--- config.mk ---
export PLATFORM = asap7
export DESIGN_NAME = instr_encoder_flat
export DESIGN_NICKNAME = d
export VERILOG_FILES = /design/src/rtl/instr_encoder_if.sv /design/src/rtl/instr_encoder.sv /design/src/flat_wrapper.sv
export SDC_FILE = /design/constraint.sdc
export NUM_CORES = 1
export LEC_CHECK = 0
export BUFFER_PORTS_ARGS = -buffer_cell BUFx2_ASAP7_75t_R
export CORE_ASPECT_RATIO = 1.4
export CORE_MARGIN = 1
export CORE_UTILIZATION = 41
export CORNER = TC
export DETAILED_ROUTE_END_ITERATION = 6
export PLACE_DENSITY = 0.72
export SETUP_SLACK_MARGIN = 40.0
export SLEW_MARGIN = 10
export SYNTH_ARGS = -nofsm -noshare
export SYNTH_HDL_FRONTEND = slang
export SYNTH_SLANG_ARGS = --single-unit
--- constraint.sdc ---
# times in ps, capacitances in fF
create_clock -name e_clk -period 320 [get_ports e_clk]
set_input_delay 64 -clock e_clk [delete_from_list [all_inputs] [get_ports e_clk]]
set_output_delay 64 -clock e_clk [all_outputs]
set_load 5 [all_outputs]
--- src/rtl/instr_encoder_if.sv ---
// Field-bundle input, memory-write output and status signals of the instruction encoder.
// master drives bundles and write-ready; slave is the encoder itself.
interface instr_encoder_if #(
    parameter int unsigned MEM_AWIDTH = 8
);
    logic                  e_i_valid;
    logic                  e_o_ready;
    logic [5:0]            e_i_opcode;
    logic [5:0]            e_i_funct;
    logic [4:0]            e_i_addr_rs;
    logic [4:0]            e_i_addr_rt;
    logic [4:0]            e_i_addr_rd;
    logic [15:0]           e_i_imm;
    logic                  e_i_clr;
    logic                  e_o_we;
    logic [MEM_AWIDTH-1:0] e_o_waddr;
    logic [31:0]           e_o_wdata;
    logic                  e_i_wready;
    logic                  e_o_err;
    logic [7:0]            e_o_err_cnt;
    logic                  e_o_wrap;

    modport master (
        output e_i_valid, e_i_opcode, e_i_funct, e_i_addr_rs, e_i_addr_rt, e_i_addr_rd,
               e_i_imm, e_i_clr, e_i_wready,
        input  e_o_ready, e_o_we, e_o_waddr, e_o_wdata, e_o_err, e_o_err_cnt, e_o_wrap
    );

    modport slave (
        input  e_i_valid, e_i_opcode, e_i_funct, e_i_addr_rs, e_i_addr_rt, e_i_addr_rd,
               e_i_imm, e_i_clr, e_i_wready,
        output e_o_ready, e_o_we, e_o_waddr, e_o_wdata, e_o_err, e_o_err_cnt, e_o_wrap
    );
endinterface

--- src/rtl/instr_encoder.sv ---
// Packs MIPS-style field bundles into 32-bit words and streams them to instruction memory
// through a two-entry buffer with an auto-incrementing write address.
module instr_encoder #(
    parameter int unsigned MEM_AWIDTH = 8,
    parameter int unsigned FIFO_DEPTH = 2
) (
    input logic            e_clk,
    input logic            e_rst,
    instr_encoder_if.slave bus
);
    localparam logic [5:0] OpRtype = 6'h00;
    localparam logic [5:0] OpLoad  = 6'h23;
    localparam logic [5:0] OpStore = 6'h2B;
    localparam logic [5:0] OpBeq   = 6'h04;
    localparam logic [5:0] OpBne   = 6'h05;
    localparam logic [5:0] OpAddi  = 6'h08;
    localparam logic [5:0] OpAddiu = 6'h09;
    localparam logic [5:0] OpSlti  = 6'h0A;
    localparam logic [5:0] OpSltiu = 6'h0B;
    localparam logic [5:0] OpAndi  = 6'h0C;
    localparam logic [5:0] OpOri   = 6'h0D;
    localparam logic [5:0] OpXori  = 6'h0E;

    localparam logic [5:0] FnAdd = 6'h20;
    localparam logic [5:0] FnSub = 6'h22;
    localparam logic [5:0] FnAnd = 6'h24;
    localparam logic [5:0] FnOr  = 6'h25;
    localparam logic [5:0] FnXor = 6'h26;

    localparam logic [1:0] CntFull = 2'(FIFO_DEPTH);

    logic [31:0]           mem_q [2];
    logic [31:0]           mem_d [2];
    logic                  wr_ptr_q, wr_ptr_d;
    logic                  rd_ptr_q, rd_ptr_d;
    logic [1:0]            count_q, count_d;
    logic                  ready_q, ready_d;
    logic [MEM_AWIDTH-1:0] waddr_q, waddr_d;
    logic                  err_q, err_d;
    logic [7:0]            err_cnt_q, err_cnt_d;
    logic                  wrap_q, wrap_d;

    logic [31:0] enc_word;
    logic        word_ok;
    logic        accept, push, pop;

    always_comb begin
        word_ok  = 1'b0;
        enc_word = {bus.e_i_opcode, bus.e_i_addr_rs, bus.e_i_addr_rt, bus.e_i_imm};
        case (bus.e_i_opcode)
            OpRtype: begin
                enc_word = {bus.e_i_opcode, bus.e_i_addr_rs, bus.e_i_addr_rt, bus.e_i_addr_rd,
                            5'b0, bus.e_i_funct};
                case (bus.e_i_funct)
                    FnAdd, FnSub, FnAnd, FnOr, FnXor: word_ok = 1'b1;
                    default:                          word_ok = 1'b0;
                endcase
            end
            OpLoad, OpStore, OpBeq, OpBne, OpAddi, OpAddiu, OpSlti, OpSltiu, OpAndi, OpOri,
            OpXori: word_ok = 1'b1;
            default: word_ok = 1'b0;
        endcase
    end

    always_comb begin
        accept = bus.e_i_valid && ready_q;
        // Unsupported bundles are still consumed, only never buffered.
        push   = accept && word_ok;
        pop    = (count_q != 2'd0) && bus.e_i_wready;

        mem_d    = mem_q;
        wr_ptr_d = wr_ptr_q ^ push;
        rd_ptr_d = rd_ptr_q ^ pop;
        if (push) begin
            mem_d[wr_ptr_q] = enc_word;
        end
        count_d = count_q + {1'b0, push} - {1'b0, pop};
        ready_d = (count_d != CntFull);

        err_d     = accept && !word_ok;
        err_cnt_d = (err_d && (err_cnt_q != 8'hFF)) ? err_cnt_q + 8'd1 : err_cnt_q;

        // Clear wins over a same-cycle increment and suppresses the wrap pulse.
        wrap_d  = pop && !bus.e_i_clr && (&waddr_q);
        waddr_d = waddr_q;
        if (bus.e_i_clr) begin
            waddr_d = '0;
        end else if (pop) begin
            waddr_d = waddr_q + 1'b1;
        end
    end

    always_ff @(posedge e_clk) begin
        if (!e_rst) begin
            mem_q[0]  <= '0;
            mem_q[1]  <= '0;
            wr_ptr_q  <= 1'b0;
            rd_ptr_q  <= 1'b0;
            count_q   <= 2'd0;
            ready_q   <= 1'b0;
            waddr_q   <= '0;
            err_q     <= 1'b0;
            err_cnt_q <= 8'd0;
            wrap_q    <= 1'b0;
        end else begin
            mem_q     <= mem_d;
            wr_ptr_q  <= wr_ptr_d;
            rd_ptr_q  <= rd_ptr_d;
            count_q   <= count_d;
            ready_q   <= ready_d;
            waddr_q   <= waddr_d;
            err_q     <= err_d;
            err_cnt_q <= err_cnt_d;
            wrap_q    <= wrap_d;
        end
    end

    assign bus.e_o_ready   = ready_q;
    assign bus.e_o_we      = (count_q != 2'd0);
    assign bus.e_o_wdata   = mem_q[rd_ptr_q];
    assign bus.e_o_waddr   = waddr_q;
    assign bus.e_o_err     = err_q;
    assign bus.e_o_err_cnt = err_cnt_q;
    assign bus.e_o_wrap    = wrap_q;
endmodule

--- src/flat_wrapper.sv ---
// flat-port wrapper written by rule: the top's interface ports become plain ports
module instr_encoder_flat 
#(
    parameter int unsigned MEM_AWIDTH = 8,
    parameter int unsigned FIFO_DEPTH = 2
)
  (e_clk, e_rst, bus_e_i_valid, bus_e_i_opcode, bus_e_i_funct, bus_e_i_addr_rs, bus_e_i_addr_rt, bus_e_i_addr_rd, bus_e_i_imm, bus_e_i_clr, bus_e_i_wready, bus_e_o_ready, bus_e_o_we, bus_e_o_waddr, bus_e_o_wdata, bus_e_o_err, bus_e_o_err_cnt, bus_e_o_wrap);
  instr_encoder_if #(.MEM_AWIDTH(MEM_AWIDTH)) bus_i ();
  input logic e_clk;
  input logic e_rst;
  input wire logic [$bits(bus_i.e_i_valid)-1:0] bus_e_i_valid;
  input wire logic [$bits(bus_i.e_i_opcode)-1:0] bus_e_i_opcode;
  input wire logic [$bits(bus_i.e_i_funct)-1:0] bus_e_i_funct;
  input wire logic [$bits(bus_i.e_i_addr_rs)-1:0] bus_e_i_addr_rs;
  input wire logic [$bits(bus_i.e_i_addr_rt)-1:0] bus_e_i_addr_rt;
  input wire logic [$bits(bus_i.e_i_addr_rd)-1:0] bus_e_i_addr_rd;
  input wire logic [$bits(bus_i.e_i_imm)-1:0] bus_e_i_imm;
  input wire logic [$bits(bus_i.e_i_clr)-1:0] bus_e_i_clr;
  input wire logic [$bits(bus_i.e_i_wready)-1:0] bus_e_i_wready;
  output wire logic [$bits(bus_i.e_o_ready)-1:0] bus_e_o_ready;
  output wire logic [$bits(bus_i.e_o_we)-1:0] bus_e_o_we;
  output wire logic [$bits(bus_i.e_o_waddr)-1:0] bus_e_o_waddr;
  output wire logic [$bits(bus_i.e_o_wdata)-1:0] bus_e_o_wdata;
  output wire logic [$bits(bus_i.e_o_err)-1:0] bus_e_o_err;
  output wire logic [$bits(bus_i.e_o_err_cnt)-1:0] bus_e_o_err_cnt;
  output wire logic [$bits(bus_i.e_o_wrap)-1:0] bus_e_o_wrap;
  assign bus_i.e_i_valid = bus_e_i_valid;
  assign bus_i.e_i_opcode = bus_e_i_opcode;
  assign bus_i.e_i_funct = bus_e_i_funct;
  assign bus_i.e_i_addr_rs = bus_e_i_addr_rs;
  assign bus_i.e_i_addr_rt = bus_e_i_addr_rt;
  assign bus_i.e_i_addr_rd = bus_e_i_addr_rd;
  assign bus_i.e_i_imm = bus_e_i_imm;
  assign bus_i.e_i_clr = bus_e_i_clr;
  assign bus_i.e_i_wready = bus_e_i_wready;
  assign bus_e_o_ready = bus_i.e_o_ready;
  assign bus_e_o_we = bus_i.e_o_we;
  assign bus_e_o_waddr = bus_i.e_o_waddr;
  assign bus_e_o_wdata = bus_i.e_o_wdata;
  assign bus_e_o_err = bus_i.e_o_err;
  assign bus_e_o_err_cnt = bus_i.e_o_err_cnt;
  assign bus_e_o_wrap = bus_i.e_o_wrap;
  instr_encoder #(.MEM_AWIDTH(MEM_AWIDTH), .FIFO_DEPTH(FIFO_DEPTH)) u_core (.e_clk(e_clk), .e_rst(e_rst), .bus(bus_i));
endmodule
=== Word level (Yosys, flattened, before mapping) ===
Cells that the tools add are included.

* Flip-flop bits (word level): 87
* Output and inout bits: 52
* Word-level logic and storage cells: 65

* Add/sub/neg operators: 4
* Magnitude comparators: 3
* Equal/unequal tests: 18
* Muxes and demuxes: 9
* Bitwise gates (word level): 5
* Reductions and logical operators: 16

{| class="wikitable"
|+ Operator list
! cell !! number
|-
| $mux 32 || 4
|-
| $bwmux 64 || 1
|-
| $eq 6x4->1 const B || 7
|-
| $eq 6x6->1 const B || 7
|-
| $demux 32 s1 || 1
|-
| $add 8x1->8 const B || 2
|-
| $mux 16 || 1
|-
| $eq 6x3->1 const B || 2
|-
| $reduce_or 11->1 || 1
|-
| $logic_and 1x1->1 || 8
|-
| $ne 8x8->1 const B || 1
|-
| $reduce_and 8->1 || 1
|-
| $logic_not 6->1 || 1
|-
| $reduce_or 5->1 || 1
|-
| $ge 2x2->1 const B || 2
|-
| $not 1->2 || 2
|-
| $add 2x1->2 || 1
|-
| $logic_not 1->1 || 2
|-
| $lt 2x1->1 const B || 1
|-
| $ne 2x2->1 const B || 1
|-
| $pmux 1 s2 || 1
|-
| $reduce_bool 2->1 || 1
|-
| $reduce_or 2->1 || 1
|-
| $sub 2x1->2 || 1
|-
| other kinds (3) || 4
|}

=== Depth between registers and ports, before layout ===
Gate-level depths: netlist of the first run.

* Word-level depth: 8
* Gate-level depth with buffers: 8

=== Worst setup path before layout of the first run ===
Ideal clock, no wire load.

* Path kind: input-to-reg
* From: in bus_e_i_opcode[4]
* To: reg u_core.mem_q[47] (netlist bit)
* Setup time: 20.1 ps
* Data arrival time: 293.7 ps
* Slack: 6.2 ps
* Cell stages on the path: 8
* Cells stage by stage: OR4x1 -> OR2x2 -> BUFx6f -> OR3x2 -> AO211x2 -> BUFx2 -> NAND2x1 -> OA211x2

* Longest elaborated chain between the ends: 4
* Elaborated cells between the ends (all ways): 17

{| class="wikitable"
|+ Ends and longest elaborated chain
! element !! RTL line !! source
|-
| from (decl) || flat_wrapper.sv:12 || <nowiki>input wire logic [$bits(bus_i.e_i_opcode)-1:0] bus_e_i_opcode;</nowiki>
|-
| $eq 6x6->1, or another cell as far along || instr_encoder.sv:50 || <nowiki>case (bus.e_i_opcode)</nowiki>
|-
| $reduce_or 11->1 || instr_encoder.sv:50 ||
|-
| $pmux 1 s2 || instr_encoder.sv:50 ||
|-
| $logic_and 1x1->1 || instr_encoder.sv:68 || <nowiki>push = accept && word_ok;</nowiki>
|-
| to (signal assigned) || instr_encoder.sv:106 || <nowiki>mem_q <= mem_d;</nowiki>
|-
| to (decl) || instr_encoder.sv:32 || <nowiki>logic [31:0] mem_q [2];</nowiki>
|}

Several ways; a longest one is shown, not always the timed one.
A chain may end at the register's enable or synchronous reset.

=== Worst setup path in the final report of the first run ===
* From: reg u_core.rd_ptr_q
* To: out bus_e_o_wdata[27]

* Longest elaborated chain between the ends: 4

{| class="wikitable"
|+ Ends and longest elaborated chain
! element !! RTL line !! source
|-
| from (decl) || instr_encoder.sv:35 || <nowiki>logic rd_ptr_q, rd_ptr_d;</nowiki>
|-
| from (signal assigned) || instr_encoder.sv:108 || <nowiki>rd_ptr_q <= rd_ptr_d;</nowiki>
|-
| $not 1->2 (not written as such) || instr_encoder.sv:120 || <nowiki>assign bus.e_o_wdata = mem_q[rd_ptr_q];</nowiki>
|-
| $mux 32 (not written as such) (3 in series) || instr_encoder.sv:120 ||
|-
| to (decl) || flat_wrapper.sv:23 || <nowiki>output wire logic [$bits(bus_i.e_o_wdata)-1:0] bus_e_o_wdata;</nowiki>
|}

No other way between the ends. The select of a mux whose other input is x is not followed.

==> flow_summary.yaml, run 1 <==
run_status:
  status: "complete, no violations"
die:
  die_h_microns: 16.6
  io_pins: 100
  initial_utilization_pct: 42.1
  coreArea_sq_um: 148
  die_x_microns: 12.4
  rows: 53
  die_area_sq_um: 207
setup_path:
  slowest_stage: "DFFHQNx2"
  r2r_cells: 7
  critical_path.endpoint: "bus_e_o_wdata[27]"
  crit_family: "buffers and inverters"
  max_stage_delay_ps: 68
  end_kind: "primary output"
  crit-reg2reg-launch: "u_core.bus.e_o_err_cnt[3]"
  path_buf_inv: 3
  arrival_ps: 245
  startpoint: "u_core.rd_ptr_q"
  crit_type: "flip-flop to primary output"
  r2r_slack_ps: 48
  crit_required_ps: 256
  critPathLaunchType: "flip-flop"
  crit_chain: "BUFx12f -> BUFx16f -> NAND2x1 -> OA21x2 -> BUFx6f"
  crit_fanout: 8
  rr_endpoint: "u_core.bus.e_o_err_cnt[4]"
  cp_num_cells: 5
timing:
  slew_viol_final: 0
  finalHoldViolCount: 0
  fmax_ghz: 3.24
  timing.final.crit_share_pct: 96.5
  rsz0062_at_grt: "yes"
  tightest_slew_ps: 122
  fin_worst_skew_ps: 4.38
  max_slew_margin_pct: 61.7
  finalSetupViolCount: 0
  fin_tns_setup_ps: 0
  post-route-min-period_ps: 309
final_layout:
  final_nets: 665
  diodes: 0
  area_growth_pct: 29.3
  utilization_pct: 54.5
  drive_gt1_share_pct: 52.7
synth:
  syn-instance-count: 503
  syn_nets: 551
  yosysWarnings: 1
  synthAdderAreaFrac_pct: 0
  ys_ff_latch: 87
  yosysSeqAreaShare_pct: 40.6
  synthXorXnorAreaFrac_pct: 1.54
  synthesis.area_sq_um: 62.5
  syn_area_per_cell_sq_um: 0.124
  synth_comb_area_leader: "simple AND/OR/NAND/NOR gates"
  synthSimpleGateAreaFrac_pct: 24.9
  synth-compound-area-share_pct: 23.5
  synth.distinct_cells: 25
global_routing:
  track_usage_pct: 7.94
  first_global_vias: 4577
  grt_pass1_wl_microns: 2150
  grt_max_degree: 36
  overflow: 0
cts:
  cts.clk_slew.worst_paths_ps: 32
  cts_max_path_buffers: 2
  cts.htree.levels: 3
  clock_latency_ps: 65
  ctsHoldBuffers: 0
  cts_root_buf: "BUFx4"
  cts_tree: "built"
  cts.sinks: 87
  cts_made_buffers: 9
worst_hold_path:
  hold_class: "primary input to flip-flop"
  min_from: "bus_e_i_addr_rs[1]"
power:
  clkPwrFrac_pct: 36.7
  p_seq_share_pct: 49.1
  p_comb_share_pct: 14.2
  ir_worst_vdd_mv: 4.27
  power_leakage_nw: 94.1
  internal_power_w: 0.000499
  switching_share_pct: 26.2
  p_per_area_mw_per_mm2: 8380
  switchingPower_w: 0.000177
route:
  drc: 0
  vias_per_cell: 6.43
  wl_per_cell_microns: 1.84
  num_vias: 4678
  drt_pass1_iterations: 4
  ant_nets: 0
  wl_microns: 1340
  initialDrtViolationCount: 100
run:
  maxCapViolCount: 0
placed_design:
  routabilityCongestion: 0.543
  port_buffers: 99
  dpl.hpwl_microns: 915
-- power groups by stage --
stage / combinational (W) / clock, W / sequential (W)
CTS: 0.0000944 / 0.000251 / 0.000332
finish: 0.0000962 / 0.000249 / 0.000332
floorplan: 0.0000569 / 0 / 0.000345
global placement: 0.0000811 / 0 / 0.000346
global route: 0.0000999 / 0.000260 / 0.000332
detailed placement: 0.0000818 / 0 / 0.000346
-- synth_stat cells, drive strengths merged --
library cell	number	area, sq um
OR5	1	0.117
OA21	39	3.98
OR4	5	0.510
OR3	10	0.889
NOR2	6	0.525
AND3	30	2.62
AND2	25	2.19
XNOR2	6	0.962
INV	68	2.97
NAND2	69	6.04
AOI21	2	0.233
BUF	33	2.95
AO211	3	0.700
OA221	1	0.233
OAI21	4	0.467
AO21	30	2.62
AOI211	1	0.175
OA211	54	6.30
NOR3	1	0.160
OR2	25	2.19
DFFHQN	87	25.4
AND4	3	0.306
-- routing by layer --
| layer | global-route usage [%] | routed length [microns] |
|---|---|---|
| M2 | 16.8 | 482 |
| M3 | 16.1 | 675 |
| M4 | 2.72 | 118 |
| M5 | 3.15 | 66 |
| M6 | 0 | 0 |
| M7 | 0 | 0 |
-- metrics by stage --
stage	hold slack [ps]	instance area, sq um	instances	setup slack (ps)	total power (W)
6_report	26.1	80.8	728	11.2	0.000677
5_1_grt	22.2	80.8	728	2.45	0.000692
4_1_cts	25.2	79.9	724	9.80	0.000677
3_5_place_dp	57.0	72.8	700	-4.29	0.000427
3_3_place_gp	56.3	72.8	700	1.54	0.000427
2_1_floorplan	54.6	63.0	503	10.5	0.000402
-- final cells by class --
| cell class | instances | area [sq um] |
|---|---|---|
| Inverter | 68 | 2.97 |
| Clock buffer | 11 | 1.79 |
| Clock inverter | 5 | 0.525 |
| Fill cell | 731 | 67.6 |
| Timing Repair Buffer | 136 | 14.6 |
| Multi-Input combinational cell | 315 | 32.4 |
| Tap cell | 106 | 3.09 |
| Sequential cell | 87 | 25.4 |
-- flip-flops by register name (all words and copies together) (netlist names), 2 cells and up --
signal / flops
u_core.bus.e_o_err_cnt: 8
u_core.mem_q: 64
u_core.bus.e_o_waddr: 8
u_core.count_q: 2
-- layout by cell type, fill, tap and decap left out, types with 2 or more instances in the layout --
| master | instances |
|---|---|
| AND2x2 | 25 |
| AND3x1 | 30 |
| NAND2x1 | 49 |
| AO211x2 | 3 |
| BUFx3 | 18 |
| BUFx4 | 9 |
| AOI21x1 | 2 |
| BUFx6f | 39 |
| OR4x1 | 5 |
| NOR2x1 | 6 |
| AND4x1 | 3 |
| NAND2x2 | 20 |
| BUFx12f | 6 |
| OR3x1 | 9 |
| AO21x1 | 29 |
| OA211x2 | 54 |
| DFFHQNx1 | 86 |
| BUFx4f | 5 |
| INVx6 | 3 |
| OA21x2 | 39 |
| XNOR2x2 | 6 |
| OR2x2 | 25 |
| BUFx2 | 67 |
| OAI21x1 | 4 |
| BUFx24 | 2 |
| INVx1 | 68 |
-- worst min path at each step --
stage | to | slack [ps] | cells past startpoint
global placement | u_core.bus.e_o_err_cnt[7] | 56 | 1
detailed placement | u_core.bus.e_o_err_cnt[7] | 57 | 1
floorplan | u_core.bus.e_o_err_cnt[7] | 55 | 1
global route | u_core.mem_q[50] | 22 | 2
CTS | u_core.mem_q[54] | 25 | 2
finish | u_core.mem_q[54] | 26 | 2
-- logic make-up after synthesis --
| kind of cell | Yosys count |
|---|---|
| xor gates and xnor gates | 6 |
| DFF | 87 |
| and+or+nand+nor | 175 |
| AOI/OAI and AO/OA | 134 |
| buffers and inverters | 101 |
-- repair_timing --
action	4_1_cts	5_1_grt
setup buffers	2	4
resized for setup	116	13
setup endpoints to repair	33	36
pin swaps	3	7
gates cloned	6	0
Power figures use the tool's default switching activity.
==> inputs of run 2 (changes only) <==
--- a/config.mk
+++ b/config.mk
@@ -8,3 +8,3 @@
 export BUFFER_PORTS_ARGS = -buffer_cell BUFx2_ASAP7_75t_R
-export CORE_ASPECT_RATIO = 1.4
+export CORE_ASPECT_RATIO = 1.25
 export CORE_MARGIN = 1
==> constraint.sdc (replaced) <==
# times in ps, capacitances in fF
create_clock -name e_clk -period 320 [get_ports e_clk]
set_input_delay 48 -clock e_clk [delete_from_list [all_inputs] [get_ports e_clk]]
set_output_delay 48 -clock e_clk [all_outputs]
set_load 5 [all_outputs]
==> run 2 against run 1 <==
Effect of this change:
- sequential power hardly changed
- clock power is 14% lower
- sequential share of layout area is 0.79 points higher
- utilization is 1.5 points lower
- clock skew is 0.92 ps higher
- worst hold slack worse by 15 ps
- global-route usage is 0.071 points lower
- power is 5.3% lower
- register-to-register slack hardly changed
- count of clock-buffer cells in the layout is 1 higher
- critical path depth stayed put
- highest routed layer unchanged
==> flow_summary.yaml, run 2 (synthesized netlist as in run 1, its figures left out) <==
final_layout:
  area_growth_pct: 26.1
  multi_input_area_sq_um: 32.5
  top_register: "u_core.mem_q"
  utilization_pct: 53.0
  layout_commonest_cell: "DFFHQNx1"
  final_cell_mix: "DFFHQNx1 (86), INVx1 (68), BUFx2 (67)"
  diodes: 0
  ff_latch_area_sq_um: 25.4
  drive_gt1_share_pct: 52.1
  fillers: 772
  largest_reg_flops: 64
  final_nets: 655
global_routing:
  track_usage_pct: 7.87
  grt_max_degree: 43
  grt_pass1_wl_microns: 2100
  overflow: 0
  first_global_vias: 4643
route:
  ant_nets: 0
  initialDrtViolationCount: 134
  wl_m2_microns: 489
  wl_per_cell_microns: 1.82
  drt_pass1_iterations: 3
  vias_per_cell: 6.43
  num_vias: 4580
  m4_length_microns: 125
  m3_length_microns: 635
  wl_microns: 1300
  drc: 0
worst_hold_path:
  min_from: "bus_e_i_addr_rs[0]"
  hold_class: "primary input to flip-flop"
power:
  clkPwrFrac_pct: 33.5
  p_per_area_mw_per_mm2: 8130
  ir_worst_vdd_mv: 3.40
  switching_share_pct: 26.2
  p_seq_share_pct: 51.8
  power.total_w: 0.000641
  internal_power_w: 0.000473
  power_leakage_nw: 90.0
  switchingPower_w: 0.000168
  p_comb_share_pct: 14.6
timing:
  finalHoldViolCount: 0
  rsz0062_at_grt: "yes"
  fin_tns_setup_ps: 0
  finalSetupViolCount: 0
  fin_worst_skew_ps: 5.30
  tightest_slew_ps: 94.9
  fmax_ghz: 3.42
  timing.final.crit_share_pct: 91.5
  max_slew_margin_pct: 70.3
  slew_viol_final: 0
  post-route-min-period_ps: 293
placed_design:
  routabilityCongestion: 0.522
  dpl.hpwl_microns: 901
  port_buffers: 99
setup_path:
  arrival_ps: 245
  slowest_stage: "DFFHQNx2"
  end_kind: "primary output"
  path_buf_inv: 3
  r2r_slack_ps: 48
  crit_required_ps: 272
  crit_type: "flip-flop to primary output"
  crit_path_frequent_cell: "BUFx6f"
  startpoint: "u_core.rd_ptr_q"
  crit-reg2reg-launch: "u_core.bus.e_o_err_cnt[0]"
  max_stage_delay_ps: 63
  critPathLaunchType: "flip-flop"
  crit_family: "buffers and inverters"
  crit_chain: "BUFx6f -> BUFx12f -> NAND2x2 -> OA21x2 -> BUFx6f"
  crit_fanout: 7
die:
  die_h_microns: 15.8
  rows: 50
  die_x_microns: 13.0
  initial_utilization_pct: 42.0
  coreArea_sq_um: 149
  io_pins: 100
  die_area_sq_um: 206
cts:
  cts_tree: "built"
  cts.htree.levels: 3
  cts_made_buffers: 9
  cts.sinks: 87
  cts_max_path_buffers: 2
  clock_latency_ps: 66
  cts.clk_slew.worst_paths_ps: 30
  ctsHoldBuffers: 0
  cts_root_buf: "BUFx4"
run_status:
  status: "complete, no violations"
run:
  maxCapViolCount: 0
[run 2: cell count changes in the layout (fill, tap and decap cells not counted), sizes merged]
cell / previous run / this run
BUF: 147 / 138
INV: 73 / 72
[run 2: area by class of cell]
class / count / area share, %
flip-flops and latches: 87 / 32.2
multi-input cells: 315 / 41.2
inverters: 68 / 3.77
clock buffers: 12 / 1.94
well taps: 100 / 3.70
clock inverters: 4 / 0.518
repair buffers: 126 / 16.7
[run 2: routing by layer]
| metal | part of all wire (%) | vias up | GRT usage [%] |
|---|---|---|---|
| M1 | - | 1873 | - |
| M2 | 38 | 2429 | 16.7 |
| M3 | 49 | 224 | 16.1 |
| M4 | 9.6 | 54 | 3.09 |
| M5 | 3.7 | 0 | 2.44 |
| M6 | 0 | 0 | 0 |
| M7 | 0 | - | 0 |
[run 2: timing repair]
| action | in CTS | in global routing |
|---|---|---|
| endpoints found under the setup margin | 36 | 36 |
| pin swaps | 5 | 10 |
| setup buffers | 2 | 5 |
| gates resized for setup | 111 | 11 |
| cloned | 4 | 0 |
[run 2: per-stage QoR]
| step | area, sq um | worst slack (ps) | hold slack [ps] | std cells |
|---|---|---|---|---|
| 2_1_floorplan | 62.8 | 26.4 | 54.6 | 503 |
| 3_3_place_gp | 71.6 | 8.14 | 56.2 | 685 |
| 3_5_place_dp | 71.6 | 5.53 | 57.8 | 685 |
| 4_1_cts | 77.7 | 27.2 | 10.6 | 707 |
| 5_1_grt | 78.8 | 18.2 | 6.92 | 712 |
| 6_report | 78.8 | 27.3 | 11.2 | 712 |
[run 2: power groups by stage]
stage | registers, W | clock network, W | logic (W)
2_1_floorplan | 0.000345 | 0 | 0.0000568
3_3_place_gp | 0.000346 | 0 | 0.0000792
3_5_place_dp | 0.000346 | 0 | 0.0000799
4_1_cts | 0.000332 | 0.000217 | 0.0000923
5_1_grt | 0.000333 | 0.000227 | 0.0000978
6_report | 0.000332 | 0.000215 | 0.0000939
[run 2: path summary, 6_finish.rpt]
kind / endpoint / cells after the start
max: bus_e_o_wdata[8] / 5
min: u_core.mem_q[53] / 2
max reg2reg: u_core.bus.e_o_err_cnt[1] / 7
min reg2reg: u_core.bus.e_o_err_cnt[7] / 1
==> inputs of run 3 (changes only) <==
CORE_UTILIZATION = 30   (was 41)
PLACE_DENSITY = 0.58   (was 0.72)
==> run 3 against run 2 <==
Effect of this change:
- non-clock buffer count unchanged
- critical path depth is the same
- count of clock-buffer cells in the layout up 2
- sequential cell count is the same
- die area grew 31%
- final cell count grew 2.7%
- first-iteration DRC count shrank 40%
==> flow_summary.yaml, run 3 (synthesized netlist as in run 1, its figures left out) <==
run_status:
  status: "complete, no violations"
cts:
  cts.htree.levels: 3
  cts_max_path_buffers: 2
  cts.sinks: 87
  clock_latency_ps: 67
  cts.clk_slew.worst_paths_ps: 29
  cts_made_buffers: 9
  cts_tree: "built"
  cts_root_buf: "BUFx4"
  ctsHoldBuffers: 0
global_routing:
  overflow: 0
  grt_max_degree: 51
  first_global_vias: 4496
  grt_pass1_wl_microns: 2190
  track_usage_pct: 6.40
timing:
  tightest_slew_ps: 127
  post-route-min-period_ps: 295
  fin_tns_setup_ps: 0
  max_slew_margin_pct: 60.3
  finalSetupViolCount: 0
  rsz0062_at_grt: "yes"
  fin_worst_skew_ps: 4.17
  fmax_ghz: 3.39
  slew_viol_final: 0
  holdWs_ps: 11.3
  timing.final.crit_share_pct: 92.1
  finalHoldViolCount: 0
final_layout:
  area_growth_pct: 26.9
  fillers: 1028
  top_register: "u_core.mem_q"
  final_nets: 656
  diodes: 0
  drive_gt1_share_pct: 50.6
  utilization_pct: 38.7
  final_cell_mix: "DFFHQNx1 (86), INVx1 (68), BUFx2 (67)"
  largest_reg_flops: 64
  layout_commonest_cell: "DFFHQNx1"
  multi_input_area_sq_um: 32.0
  ff_latch_area_sq_um: 25.4
setup_path:
  startpoint: "u_core.rd_ptr_q"
  r2r_slack_ps: 48
  critical_path.endpoint: "bus_e_o_wdata[0]"
  r2r_cells: 6
  crit_fanout: 6
  end_kind: "primary output"
  crit_required_ps: 272
  rr_endpoint: "u_core.bus.e_o_waddr[7]"
  critPathLaunchType: "flip-flop"
  crit_type: "flip-flop to primary output"
  arrival_ps: 247
  crit-reg2reg-launch: "u_core.count_q[0]"
route:
  drc: 0
  initialDrtViolationCount: 81
  ant_nets: 0
  vias_per_cell: 6.34
  wl_per_cell_microns: 1.96
  wl_microns: 1440
  num_vias: 4634
  drt_pass1_iterations: 3
die:
  die_h_microns: 18.1
  rows: 59
  initial_utilization_pct: 30.5
  coreArea_sq_um: 205
  die_area_sq_um: 270
  io_pins: 100
  die_x_microns: 14.9
power:
  power_leakage_nw: 89.4
  ir_worst_vdd_mv: 2.63
  p_per_area_mw_per_mm2: 8970
placed_design:
  port_buffers: 99
  dpl.hpwl_microns: 968
  routabilityCongestion: 0.548
worst_hold_path:
  hold_class: "primary input to flip-flop"
run:
  maxCapViolCount: 0
[run 3: cell count changes in the layout (fill, tap and decap cells not counted), sizes merged]
cell,before,now
AND4,3,4
BUF,138,140
INV,72,70
[run 3: area by class of cell]
type                       count  share of cell area [%]
multi-input combinational    316                    40.4
sequential                    87                    32.0
timing repair buffer         126                    16.0
tap                          118                    4.34
inverter                      68                    3.75
clock buffer                  14                    3.22
clock inverter                 2                   0.276
[run 3: worst min path at each step]
stage | startpoint | end | slack (ps) | cells past startpoint
after detailed placement | u_core.bus.e_o_err_cnt[7] | u_core.bus.e_o_err_cnt[7] | 57 | 1
final | bus_e_i_addr_rt[1] | u_core.mem_q[49] | 11 | 2
after CTS | bus_e_i_addr_rt[1] | u_core.mem_q[49] | 8 | 2
after global routing | bus_e_i_addr_rt[3] | u_core.mem_q[51] | 5 | 2
after global placement | u_core.bus.e_o_err_cnt[7] | u_core.bus.e_o_err_cnt[7] | 56 | 1
after floorplan | u_core.bus.e_o_err_cnt[7] | u_core.bus.e_o_err_cnt[7] | 55 | 1
[run 3: routing by layer]
layer / track usage (%) / up-vias / wire length (microns)
M7: 0 / - / 0
M6: 0 / 0 / 0
M5: 2.39 / 0 / 56
M4: 1.98 / 62 / 91
M3: 12.5 / 206 / 685
M2: 14.5 / 2488 / 601
M1: - / 1878 / -
[run 3: through the flow]
step	std cells	power (W)	worst slack [ps]	instance area, sq um
CTS	724	0.000711	25.2	77.5
floorplan	503	0.000402	26.4	62.8
global placement	703	0.000425	3.50	72.2
finish	731	0.000711	25.2	79.3
detailed placement	703	0.000425	1.95	72.2
global route	731	0.000728	13.6	79.3
[run 3: timing repair]
action                     CTS  global route
gates resized for setup     77            24
cloned                       3             3
setup buffers                2             4
setup endpoints to repair   38            38
pin swaps                    0             7
[run 3: critical path: stages (launching register included)]
cell      delay (ps)
DFFHQNx2          66
BUFx6f            28
BUFx16f           25
NAND2x2           11
OA21x2            25
BUFx6f            19
[run 3: where the power goes]
part | internal (W) | leakage, nW | switching [W]
registers | 0.000327 | 19.2 | 0.00000469
clock network | 0.000167 | 3.95 | 0.000122
logic | 0.0000456 | 66.3 | 0.0000457
total | 0.000539 | 89.4 | 0.000172
